==> config.mk <==
export PLATFORM = asap7
export DESIGN_NAME = led_panel_cmd_ctrl
export DESIGN_NICKNAME = d
export VERILOG_FILES = /design/src/rtl/led_panel_cmd_ctrl.sv
export SDC_FILE = /design/constraint.sdc
export NUM_CORES = 1
export LEC_CHECK = 0
export BUFFER_PORTS_ARGS = -buffer_cell BUFx2_ASAP7_75t_R
export CAP_MARGIN = 20
export CORE_MARGIN = 1.5
export CORE_UTILIZATION = 60
export CORNER = BC
export CTS_CLUSTER_SIZE = 24
export DETAILED_ROUTE_END_ITERATION = 12
export PLACE_DENSITY_LB_ADDON = 0.08
export SYNTH_ARGS = -nofsm -noshare
export SYNTH_HDL_FRONTEND = slang
export SYNTH_SLANG_ARGS = --single-unit
==> constraint.sdc <==
# times in ps, capacitances in fF
create_clock -name clk -period 235 [get_ports clk]
set_input_delay 47 -clock clk [delete_from_list [all_inputs] [get_ports clk]]
set_output_delay 47 -clock clk [all_outputs]
set_load 1 [all_outputs]
==> src/rtl/led_panel_cmd_ctrl.sv <==
// led_panel_cmd_ctrl
// Decodes the UART byte stream into pixel, clear-screen and colour commands.
// Frame-buffer writes are held in a small FIFO and issued one per cycle, only
// while the panel scanner is not reading the buffer, so rows never tear.

module led_panel_cmd_ctrl #(
    parameter int           QDEPTH    = 4,
    parameter logic [2:0]   RESET_RGB = 3'b101
) (
    input  logic        clk,
    input  logic        reset,
    input  logic        rx_dv,
    input  logic [7:0]  rx_data,
    input  logic        scan_active,
    output logic        fb_we,
    output logic        fb_set,
    output logic [3:0]  fb_col,
    output logic [2:0]  fb_row,
    output logic        fb_clr,
    output logic [2:0]  rgb,
    output logic        busy,
    output logic        err,
    output logic        ovf
);

    localparam int AW = $clog2(QDEPTH);
    localparam int CW = AW + 1;

    typedef enum logic {
        S_CMD,
        S_ADDR
    } state_t;

    typedef enum logic [1:0] {
        OP_SET = 2'd0,
        OP_CLR = 2'd1,
        OP_CLS = 2'd2
    } op_t;

    typedef struct packed {
        op_t        op;
        logic [3:0] col;
        logic [2:0] row;
    } entry_t;

    state_t         state, state_nx;
    op_t            pend_op, pend_op_nx;
    logic           push_req;
    entry_t         push_entry;
    logic           err_nx;
    logic           rgb_load;

    entry_t         mem [QDEPTH];
    logic [AW-1:0]  wr_ptr, rd_ptr;
    logic [CW-1:0]  count;
    logic           pop;
    logic           push_ok;
    entry_t         rd_entry;

    // Byte decoder: next state, pending op, queue push request and error flag.
    always_comb begin
        // NOTE: every output of this block gets a default first, so no path can leave one unassigned and infer a latch.
        state_nx   = state;
        pend_op_nx = pend_op;
        push_req   = 1'b0;
        push_entry = '{op: OP_SET, col: 4'd0, row: 3'd0};
        err_nx     = 1'b0;
        rgb_load   = 1'b0;
        if (rx_dv) begin
            case (state)
                S_CMD: begin
                    case (rx_data[7:4])
                        4'h0: rgb_load = 1'b1;
                        4'h1: begin
                            state_nx   = S_ADDR;
                            pend_op_nx = OP_SET;
                        end
                        4'h2: begin
                            state_nx   = S_ADDR;
                            pend_op_nx = OP_CLR;
                        end
                        4'h3: begin
                            push_req   = 1'b1;
                            push_entry = '{op: OP_CLS, col: 4'd0, row: 3'd0};
                        end
                        4'hF: ;  // no-op filler byte
                        default: err_nx = 1'b1;
                    endcase
                end
                S_ADDR: begin
                    state_nx = S_CMD;
                    if (rx_data == 8'hF5) begin
                        // abort: drop the pending op silently
                    end else if (rx_data[3]) begin
                        err_nx = 1'b1;
                    end else begin
                        push_req   = 1'b1;
                        push_entry = '{op: pend_op, col: rx_data[7:4], row: rx_data[2:0]};
                    end
                end
                default: state_nx = S_CMD;
            endcase
        end
    end

    // A pop frees a slot in the same cycle, so a push into a full queue is
    // still accepted when an entry is leaving.
    assign pop      = (count != '0) && !scan_active;
    assign push_ok  = push_req && ((count != CW'(QDEPTH)) || pop);
    assign rd_entry = mem[rd_ptr];
    assign busy     = (state == S_ADDR) || (count != '0);

    // Decoder state register.
    always_ff @(posedge clk) begin
        // NOTE: sequential state uses non-blocking assignments so every register samples pre-edge values.
        if (reset) begin
            state   <= S_CMD;
            pend_op <= OP_SET;
        end else begin
            state   <= state_nx;
            pend_op <= pend_op_nx;
        end
    end

    // Queue storage.
    always_ff @(posedge clk) begin
        // NOTE: storage is not reset; the pointers and count define validity, so stale contents are never read.
        if (push_ok) begin
            mem[wr_ptr] <= push_entry;
        end
    end

    // Queue pointers and occupancy.
    always_ff @(posedge clk) begin
        if (reset) begin
            wr_ptr <= '0;
            rd_ptr <= '0;
            count  <= '0;
        end else begin
            if (push_ok) wr_ptr <= wr_ptr + AW'(1);
            if (pop)     rd_ptr <= rd_ptr + AW'(1);
            case ({push_ok, pop})
                2'b10:   count <= count + CW'(1);
                2'b01:   count <= count - CW'(1);
                default: count <= count;
            endcase
        end
    end

    // Registered outputs: colour, write/clear strobes, error and overflow pulses.
    always_ff @(posedge clk) begin
        if (reset) begin
            rgb    <= RESET_RGB;
            fb_we  <= 1'b0;
            fb_set <= 1'b0;
            fb_col <= 4'd0;
            fb_row <= 3'd0;
            fb_clr <= 1'b0;
            err    <= 1'b0;
            ovf    <= 1'b0;
        end else begin
            fb_we  <= 1'b0;
            fb_clr <= 1'b0;
            err    <= err_nx;
            ovf    <= push_req && !push_ok;
            if (rgb_load) rgb <= rx_data[2:0];
            if (pop) begin
                if (rd_entry.op == OP_CLS) begin
                    fb_clr <= 1'b1;
                end else begin
                    fb_we  <= 1'b1;
                    fb_set <= (rd_entry.op == OP_SET);
                    fb_col <= rd_entry.col;
                    fb_row <= rd_entry.row;
                end
            end
        end
    end

endmodule
* After elaboration in Yosys (flattened, before gate mapping)
Memories as Yosys holds them, arrays and structs flattened. A register that Yosys moved wholly into a read port is not among the register bits.
Index checks and enable logic that the tools add are counted.
** Storage, ports and cells
- Output and inout port bits :: 16
- Memories :: 1
- RAM bits :: 36
- Word-level logic and storage cells :: 76
- Bits in registers :: 25
** Memory list
- mem :: depth 4, bits a word 9, read ports 1, clocked after memory_dff 1, wr ports 1, RTL line 53 : entry_t mem [QDEPTH];
** Operators by class
- Equal/unequal tests :: 9
- Reductions and logical operators :: 18
- Bitwise gates (word level) :: 4
- Add/sub/neg operators :: 4
- Mux-type cells :: 27
** Operator list (count)
- two-way mux 9 bit :: 4
- case mux 9 bit (2 select lines) :: 1
- two-way mux 1 bit :: 15
- == test 4 x 2 -> 1 bit, second input constant :: 2
- == test 8 bit, second input constant :: 1
- case mux 1 bit (2 select lines) :: 3
- case mux 3 bit (2 select lines) :: 1
- OR reduction 2 bit :: 3
- OR reduction 5 bit :: 1
- adder 2 x 1 -> 2 bit, second input constant :: 2
- == test 2 bit, second input constant :: 2
- == test 4 x 1 -> 1 bit, second input constant :: 1
- == test 4 bit, second input constant :: 1
- zero test 4 bit :: 1
- two-way mux 2 bit :: 2
- NOT 1 bit :: 4
- case mux 2 bit (2 select lines) :: 1
- nonzero test 2 bit :: 2
- adder 3 x 1 -> 3 bit, second input constant :: 1
- logical AND 1 bit :: 3
- inequality test 3 bit, second input constant :: 1
- AND reduction 3 bit :: 1
- nonzero test 3 bit :: 1
- subtractor 3 x 1 -> 3 bit, second input constant :: 1
- 5 further kinds :: 7

* Logic depth before layout (Yosys ltp)
Gate-level depths: netlist of run 1.
- Depth after elaboration :: 7
- Depth in mapped cells :: 7
- Depth with buffers taken out :: 5

* Worst setup path before layout of run 1
Ideal clock, no wire load.
- Kind :: input port to flip-flop
- Start :: in rx_data[4]
- End :: reg count[1]
- Setup time :: 15.4 ps
- Arrival :: 186.3 ps
- Setup slack :: 33.4 ps
- Stages :: 7
- Data required time :: 219.6 ps
- Cells stage by stage :: BUFx6f > AND2x4 > AND4x2 > AO21x2 > BUFx6f > AO21x1 > AND4x2
** Between the ends
- Longest elaborated chain between the ends :: 7
** RTL lines
- start: declaration :: RTL line 13 : input logic [7:0] rx_data,
- == test 8 bit or == test 4 x 2 -> 1 bit (tied branches) :: RTL line 92, 72
- two-way mux 1 bit (on tied branches) :: RTL line 92, 72
- case mux 1 bit (2 select lines) * :: RTL line 70 : case (state)
- two-way mux 1 bit * :: RTL line 69 : if (rx_dv) begin
- logical AND 1 bit * :: RTL line 109 : assign push_ok = push_req && ((count != CW'(QDEPTH)) || pop);
- == test 2 x 1 -> 1 bit or == test 2 bit (tied branches) :: RTL line 142 : case ({push_ok, pop})
- case mux 3 bit (2 select lines) or nonzero test 2 bit (tied branches)
- end signal: assignment :: RTL line 143 : 2'b10: count <= count + CW'(1);
- end signal: assignment :: RTL line 144 : 2'b01: count <= count - CW'(1);
- end signal: assignment :: RTL line 145 : default: count <= count;
- end: declaration :: RTL line 55 : logic [CW-1:0] count;
Mark *: on every way between the ends. The rest lies on a longest branch, timed or not.
A chain may end at the register's enable or synchronous reset.

* Worst setup path in the final report of run 1
- Start :: reg count[1]
- End :: out busy
** Between the ends
- Longest elaborated chain between the ends :: 2
** RTL lines
- nonzero test 3 bit :: RTL line 111 : assign busy = (state == S_ADDR) || (count != '0);
- logical OR 1 bit :: RTL line 111
- end: declaration :: RTL line 21 : output logic busy,
Every way passes these cells.

==> impl_metrics.toml, run 1 <==
[run_status]
status = "finished clean"

[timing]
hold_violations = 0
slew_violations = 0
skew_ps = 3.86
grt_setup_unrepaired = "no"
fmax_mhz = 4930
fin_crit_ps = 203
setup_tns_ps = 0
period_share_pct = 86.4
max-slew-margin-rel_pct = 77.1
setup_viol = 0
worst_pin_slew_ps = 73.1
setup_slack_ps = 32.1

[worst_setup_path]
r2r_cells = 5
r2r_setup_slack_ps = 34
start_kind = "register"
end_kind = "output pin"
required_ps = 188
critPathKind = "register to output pin"
worstPathMaxFanout = 6
reg2reg_to = "mem[0][7]$_DFFE_PP_"
r2r-start = "state$_SDFFE_PP0P_"
critPathArrivalTime_ps = 156

[die]
die_w_um = 11.7
boundaryPins = 28
core-area_um2 = 72.3
rows = 31
start_util_pct = 62.4
die_height_um = 11.7
fp.dieArea_um2 = 136

[cts]
clk_latency_ps = 45
clk_pin_slew_ps = 23
cts_tree = "built"
cts.path.max_buffers = 2
cts_setup_buffers = 0
cts_hold_buf = 0
htree_num_levels = 3
cts.sinks = 62
cts-resized-gates = 0
clockRootBuffer = "BUFx2"
cts_buffers = 9

[global_routing]
grt_pass1_wl_mm = 1.35
grt_use_total_pct = 7.67
grt_pass1_vias = 2876
grt_max_degree = 29
gr-total-overflow = 0

[place]
dp_hpwl_um = 603
placed_cells = 439
portBuffers = 27
gp_congestion = 0.522
post-place-ws_ps = 15.8

[logic_synthesis]
synth_nets = 377
synth_top_area_cell = "DFFHQNx1"
netlist.area_leader.share_pct = 40.1
syn_inst = 365
synth_ff_type = "DFFHQNx1"
yosys_warnings = 1
yosysMostFrequentCell = "INVx1"
syn-cell-area_um2 = 45.1
synth_seq_area_share_pct = 40.1
postSynthAreaPerCell_um2 = 0.124
ys_ff_latch = 62
yosys-top-cells-count = "65 x INVx1, 62 x DFFHQNx1, 42 x AO21x1, 28 x AND3x1, 25 x NAND2x1"
synthDistinctLibCells = 35
async_reset_ff_share_pct = 0
yosys-top-cells-area = "DFFHQNx1 40%, AO21x1 8.1%, INVx1 6.3%, AND3x1 5.4%, NAND2x1 4.8%"

[routing]
drtPass1Iterations = 2
ant_nets = 0
vias = 3156
drc = 0
wl_m3_um = 395
viasPerCell = 6.95
drt_iter0_markers = 67
routed_wl_um = 824
m4RoutedLength_um = 76
wl_m2_um = 330
wire_per_inst_um = 1.81

[pwr]
power_mw = 1.32
ir_worst_vdd_mv = 7.27
p_leak_nw = 31.6
powerDensity_nw_per_um2 = 26800

[final_layout]
multi_input_area_um2 = 22.0
n_fill_cell = 416
stdcell_count = 454
n_antenna_cell = 0
syn2layout_area_growth_pct = 9.18
drive_gt1_share_pct = 27.0
seq_area_um2 = 18.1
fin_nets = 400

[job]
maxCapViolCount = 0

[worst_hold_path]
worst_hold_path.num_cells = 2
min_path_type = "input pin to register"
min_from = "rx_dv"
min_delay_worst_endpoint = "err$_SDFF_PP0_"
==> cell families after synthesis <==
kind of cell,share of synthesized area [%]
AOI/OAI and AO/OA,23.1
DFF,40.1
buffers and inverters,11.1
xor gates and xnor gates,0.711
and+or+nand+nor,25.1
==> routing by layer <==
layer	vias to the layer above	share of wire, %	GRT usage (%)
M7	-	0	0
M6	0	0	0
M5	0	2.5	2.61
M4	26	9.2	2.41
M3	168	48	15.1
M2	1682	40	17.2
M1	1280	-	-
==> where the power goes <==
group          total [mW]  internal (mW)  switching (mW)  leakage [nW]
combinational       0.464          0.228           0.235          20.3
sequential          0.552          0.504          0.0483          9.96
clock               0.303          0.155           0.148          1.29
total                1.32          0.887           0.431          31.6
==> per-stage QoR <==
step | cell area [µm²] | hold slack [ps] | util (%)
5_1_grt | 49.2 | 12.7 | 68.1
3_3_place_gp | 47.6 | 36.1 | 65.8
6_report | 49.2 | 15.2 | 68.1
2_1_floorplan | 45.1 | 34.7 | -
3_5_place_dp | 47.6 | 36.9 | 65.8
4_1_cts | 49.2 | 14.8 | 68.1
==> area by class of cell <==
cell class / count / share of cell area [%]
Sequential cell: 62 / 36.7
Timing Repair Buffer: 37 / 5.77
Tap cell: 62 / 3.67
Multi-Input combinational cell: 213 / 44.7
Inverter: 65 / 5.77
Clock buffer: 14 / 3.14
Clock inverter: 1 / 0.207
==> worst max-delay path by stage <==
stage,startpoint,cells after the start,endpoint
2_1_floorplan,rx_data[4],7,count[1]$_SDFFE_PP0P_
3_3_place_gp,rx_data[7],6,mem[3][8]$_DFFE_PP_
3_5_place_dp,rx_data[7],6,mem[3][8]$_DFFE_PP_
4_1_cts,count[0]$_SDFFE_PP0P_,3,busy
5_1_grt,count[0]$_SDFFE_PP0P_,3,busy
6_report,count[1]$_SDFFE_PP0P_,3,busy
==> state kept, by name (all words and copies together) (netlist names), named ones only <==
register	flops
count	3
err	1
fb_clr	1
fb_col	4
fb_row	3
fb_set	1
fb_we	1
mem	36
ovf	1
pend_op	1
rd_ptr	2
rgb	3
state	1
wr_ptr	2
==> critical path, stage by stage, from the launching register on <==
cell,delay (ps)
DFFHQNx1,54
AND3x1,34
NAND2x1,8
BUFx2,15
==> cell usage in the layout (no fill, tap or decap), types with 2 or more instances in the layout <==
cell type | netlist | routed
OA211x2 | 16 | 16
OR2x2 | 4 | 4
DFFHQNx1 | 62 | 62
AOI21x1 | 6 | 6
OR4x1 | 4 | 4
INVx1 | 65 | 65
AND5x1 | 9 | 9
OR3x1 | 8 | 8
OA21x2 | 9 | 9
BUFx12 | 0 | 3
NAND2x2 | 2 | 2
BUFx2 | 14 | 37
NAND2x1 | 25 | 25
BUFx3 | 8 | 10
AO32x1 | 2 | 2
OAI21x1 | 2 | 2
AOI211x1 | 9 | 9
AND4x2 | 2 | 2
AND4x1 | 10 | 10
AND2x2 | 11 | 11
AND3x1 | 28 | 28
AO21x1 | 42 | 42
NOR2x1 | 11 | 11
XNOR2x2 | 2 | 2
Note: power is estimated with default switching activity, not from simulation.
==> run 2, diff against run 1 <==
--- a/config.mk
+++ b/config.mk
@@ -8,7 +8,7 @@
 export BUFFER_PORTS_ARGS = -buffer_cell BUFx2_ASAP7_75t_R
 export CAP_MARGIN = 20
 export CORE_MARGIN = 1.5
-export CORE_UTILIZATION = 60
+export CORE_UTILIZATION = 54
 export CORNER = BC
 export CTS_CLUSTER_SIZE = 24
 export DETAILED_ROUTE_END_ITERATION = 12
==> constraint.sdc (replaced) <==
# times in ps, capacitances in fF
create_clock -name clk -period 160 [get_ports clk]
set_input_delay 32 -clock clk [delete_from_list [all_inputs] [get_ports clk]]
set_output_delay 32 -clock clk [all_outputs]
set_load 1 [all_outputs]
==> impl_metrics.toml, run 2 (synthesis gave the netlist of run 1 again) <==
[run_status]
status = "finished with violations"
violations = "negative setup slack"

[pwr]
clock_power_share_pct = 23.6
powerDensity_nw_per_um2 = 40300
power_mw = 2.39
comb_power_share_pct = 42.9
p_seq_share_pct = 33.5
internal_power_mw = 1.64
ir_worst_vdd_mv = 11.2
swShare_pct = 31.4
p_sw_mw = 0.750
p_leak_nw = 43.8

[final_layout]
fin_nets = 479
final_area_um2 = 59.4
fin_util_pct = 73.0
top_register = "mem"
final_common_cell = "INVx1"
n_antenna_cell = 0
syn2layout_area_growth_pct = 31.7
largest_reg_flops = 36
drive_gt1_share_pct = 41.9
top_regs = "mem x36, fb_col x4"
mostFrequentLayoutCells = "65 x INVx1, 63 x BUFx3, 61 x DFFHQNx1"

[die]
start_util_pct = 55.5
core-area_um2 = 81.3
fp.dieArea_um2 = 147
die_w_um = 12.1
die_height_um = 12.1
boundaryPins = 28
rows = 33

[cts]
cts.sinks = 62
htree_num_levels = 3
clockRootBuffer = "BUFx2"
cts_buffers = 9
cts.path.max_buffers = 2
clk_latency_ps = 47
clk_pin_slew_ps = 28
cts_tree = "built"

[worst_setup_path]
reg2reg_to = "mem[3][8]$_DFFE_PP_"
critPathArrivalTime_ps = 151
r2r_setup_slack_ps = -22
required_ps = 128
cp_top_family = "flip-flops"
path_buf_inv = 2
crit_path_max_incr_delay_ps = 50
slowest_stage = "DFFHQNx2"
r2r_cells = 7
critPathKind = "register to output pin"
cp-startpoint = "count[1]$_SDFFE_PP0P_"
worstPathMaxFanout = 3
crit_chain = "AND3x4, BUFx6f, NAND2x2, BUFx3"
r2r-start = "count[1]$_SDFFE_PP0P_"
end_kind = "output pin"
start_kind = "register"

[timing]
grt_setup_unrepaired = "yes"
fmax_mhz = 5470
fin_crit_ps = 183
setup_viol = 59
hold_violations = 0
max-slew-margin-rel_pct = 85.4
period_share_pct = 114
worst_pin_slew_ps = 46.8
slew_violations = 0
setup_slack_ps = -22.9
setup_tns_ps = -893
skew_ps = 4.17

[worst_hold_path]
min_path_type = "input pin to register"
min_from = "rx_data[1]"
worst_hold_path.num_cells = 2
min_delay_worst_endpoint = "rgb[1]$_SDFFE_PP0P_"

[routing]
drt_iter0_markers = 86
vias = 3545
drtPass1Iterations = 2
drc = 0
wire_per_inst_um = 1.81
viasPerCell = 6.59
routed_wl_um = 976
ant_nets = 0

[global_routing]
grt_pass1_vias = 3320
gr-total-overflow = 0
grt_pass1_wl_mm = 1.61
grt_max_degree = 26
grt_use_total_pct = 8.33

[place]
gp_congestion = 0.555
dp_hpwl_um = 667
portBuffers = 27
place_area_um2 = 52.6

[job]
maxCapViolCount = 0
-- run 2: how the worst max path moves through the flow --
stage | slack (ps) | cells after the start | to
finish | -23 | 4 | busy
global route | -29 | 4 | busy
CTS | -25 | 4 | busy
detailed placement | -32 | 7 | mem[1][0]$_DFFE_PP_
global placement | -30 | 6 | mem[3][8]$_DFFE_PP_
floorplan | -20 | 7 | count[1]$_SDFFE_PP0P_
-- run 2: worst register-to-register path: stages, from the launching register on --
cell	delay [ps]
DFFHQNx2	49
BUFx3	18
NAND2x2	7
OR3x2	30
AND3x2	21
BUFx6f	16
NAND2x2	15
AO32x1	19
-- run 2: layout make-up --
class                           instances  area [µm²]
Multi-Input combinational cell        217        23.6
Fill cell                             406        21.9
Sequential cell                        62        18.1
Timing Repair Buffer                  112        10.6
Inverter                               65        2.84
Tap cell                               66        1.92
Clock buffer                           13        1.88
Clock inverter                          3       0.510
-- run 2: per-layer routing --
| metal | track usage, % | share of wire [%] | vias to the layer above | wire length (µm) |
|---|---|---|---|---|
| M1 | - | - | 1447 | - |
| M2 | 18.6 | 39 | 1872 | 384 |
| M3 | 17.5 | 50 | 203 | 486 |
| M4 | 1.98 | 8.8 | 23 | 86 |
| M5 | 2.18 | 1.9 | 0 | 19 |
| M6 | 0 | 0 | 0 | 0 |
| M7 | 0 | 0 | - | 0 |
-- run 2: power by group through the flow --
stage                     registers (mW)  clock network, mW  logic, mW
after floorplan                    0.828                  0      0.600
after detailed placement           0.833                  0      0.817
after global routing               0.809              0.581       1.07
final                              0.802              0.563       1.03
after global placement             0.832                  0      0.812
after CTS                          0.802              0.561      0.986
-- run 2: what timing repair did --
item,4_1_cts,5_1_grt
gates cloned,9,0
resized for setup,29,6
setup buffers,17,3
setup endpoints to repair,53,60
hold buffers,1,1
endpoints found under the hold margin,1,1
pin swaps,27,11
-- run 2: stage by stage --
stage               instances  worst slack (ps)  hold WS (ps)
floorplan                 365             -20.3          31.5
global placement          491             -30.0          36.4
detailed placement        491             -32.3          36.4
CTS                       534             -24.8         0.779
global route              538             -28.9          4.19
finish                    538             -22.9          6.83
==> run 3, diff against run 2 <==
--- a/config.mk
+++ b/config.mk
@@ -13,6 +13,8 @@
 export CTS_CLUSTER_SIZE = 24
 export DETAILED_ROUTE_END_ITERATION = 12
 export PLACE_DENSITY_LB_ADDON = 0.08
+export RECOVER_POWER = 25
 export SYNTH_ARGS = -nofsm -noshare
 export SYNTH_HDL_FRONTEND = slang
 export SYNTH_SLANG_ARGS = --single-unit
+export TNS_END_PERCENT = 30
==> impl_metrics.toml, run 3 (synthesis gave the netlist of run 1 again) <==
[run_status]
status = "finished with violations"
violations = "negative setup slack"

[timing]
setup_viol = 56
setup_slack_ps = -23.5
fin_crit_ps = 183
slew_violations = 0
grt_setup_unrepaired = "yes"
max-slew-margin-rel_pct = 82.9
skew_ps = 4.08
hold_violations = 0
fmax_mhz = 5450
worst_pin_slew_ps = 54.7
period_share_pct = 115

[final_layout]
n_fill_cell = 444
largest_reg_flops = 36
mostFrequentLayoutCells = "65 x INVx1, 61 x DFFHQNx1, 60 x BUFx3"
seq_area_um2 = 18.1
syn2layout_area_growth_pct = 25.3
final_area_um2 = 56.5
top_regs = "mem x36, fb_col x4"
drive_gt1_share_pct = 39.3
fin_nets = 462
multi_input_area_um2 = 23.2
stdcell_count = 521
top_register = "mem"
final_common_cell = "INVx1"
n_antenna_cell = 0

[die]
rows = 33
die_w_um = 12.1
boundaryPins = 28
core-area_um2 = 81.3
die_height_um = 12.1
fp.dieArea_um2 = 147
start_util_pct = 55.5

[place]
gp_congestion = 0.545
post-place-ws_ps = -33.1
place_area_um2 = 52.3
dp_hpwl_um = 637
placed_cells = 489
portBuffers = 27

[routing]
wire_per_inst_um = 1.64
drc = 0
drt_iter0_markers = 56
drtPass1Iterations = 4
ant_nets = 0
routed_wl_um = 853
viasPerCell = 6.42
vias = 3344

[worst_setup_path]
path_buf_inv = 2
start_kind = "register"
cp_top_family = "flip-flops"
r2r_cells = 6
reg2reg_to = "fb_we$_SDFF_PP0_"
crit_path_max_incr_delay_ps = 48
critPathKind = "register to output pin"
crit_chain = "AND3x4, BUFx6f, NAND2x2, BUFx3"
slowest_stage = "DFFHQNx1"
end_kind = "output pin"
critPathArrivalTime_ps = 151
r2r_setup_slack_ps = -21
worstPathMaxFanout = 4
required_ps = 128

[worst_hold_path]
worst_hold_path.num_cells = 3
min_path_type = "input pin to register"
min_from = "rx_dv"
min_delay_worst_endpoint = "err$_SDFF_PP0_"

[pwr]
p_leak_nw = 40.0
ir_worst_vdd_mv = 9.90
powerDensity_nw_per_um2 = 40100
power_mw = 2.27

[global_routing]
grt_pass1_vias = 3209
grt_max_degree = 26
grt_pass1_wl_mm = 1.43
gr-total-overflow = 0
grt_use_total_pct = 7.25

[cts]
clk_pin_slew_ps = 24
cts.sinks = 62
cts_tree = "built"
cts_buffers = 9
clk_latency_ps = 45
htree_num_levels = 3
cts.path.max_buffers = 2
clockRootBuffer = "BUFx2"

[job]
maxCapViolCount = 0
[run 3: cell count changes in the layout (fill, tap and decap cells not counted), moves of 2 or more]
cell and delta:
OR4x2 +2, BUFx3 -3, NAND2x2 -3, INVx5 +2, OR4x1 -2, NAND2x1 +3
BUFx6f -12
[run 3: tightest hold or removal path, delay by kind of cell]
kind | cells | cell delay (ps)
buffers and inverters | 2 | 25
AND/OR/NAND/NOR | 1 | 11
[run 3: worst max path at each step]
stage,from,to,slack (ps),depth (start not counted)
2_1_floorplan,rx_data[4],count[1]$_SDFFE_PP0P_,-20,7
3_3_place_gp,rx_data[7],mem[3][8]$_DFFE_PP_,-31,6
3_5_place_dp,rx_data[7],mem[1][8]$_DFFE_PP_,-33,6
4_1_cts,count[0]$_SDFFE_PP0P_,busy,-26,4
5_1_grt,count[0]$_SDFFE_PP0P_,busy,-29,4
6_report,count[0]$_SDFFE_PP0P_,busy,-23,4
[run 3: layout make-up]
type / instances / area share [%]
timing repair buffer: 96 / 14.9
sequential: 62 / 32.0
clock buffer: 14 / 3.10
multi-input combinational: 216 / 41.1
inverter: 65 / 5.03
clock inverter: 2 / 0.361
tap: 66 / 3.41
[run 3: repair_timing]
action | CTS | global route
hold endpoints to repair | 1 | 0
setup endpoints to repair | 53 | 59
gates resized for setup | 18 | 4
cloned | 3 | 2
hold buffers | 1 | 0
setup buffers | 8 | 2
pin swaps | 29 | 9
[run 3: power breakdown]
group,internal [mW],total (mW),switching [mW]
Sequential,0.741,0.802,0.0607
Combinational,0.544,0.962,0.417
Clock,0.274,0.504,0.229
Total,1.56,2.27,0.707
[run 3: metal layers]
metal,wire [µm],track usage [%]
M7,0,0
M6,0,0
M5,20,2.31
M4,63,1.93
M3,419,14.8
M2,350,16.1
[run 3: stage by stage]
stage / util [%] / TNS (ps) / hold slack, ps
after floorplan: - / -562 / 31.5
after global placement: 64.3 / -1238 / 36.4
after detailed placement: 64.3 / -1298 / 36.4
after CTS: 68.9 / -572 / 8.96
after global routing: 69.5 / -901 / 8.28
final: 69.5 / -669 / 10.2
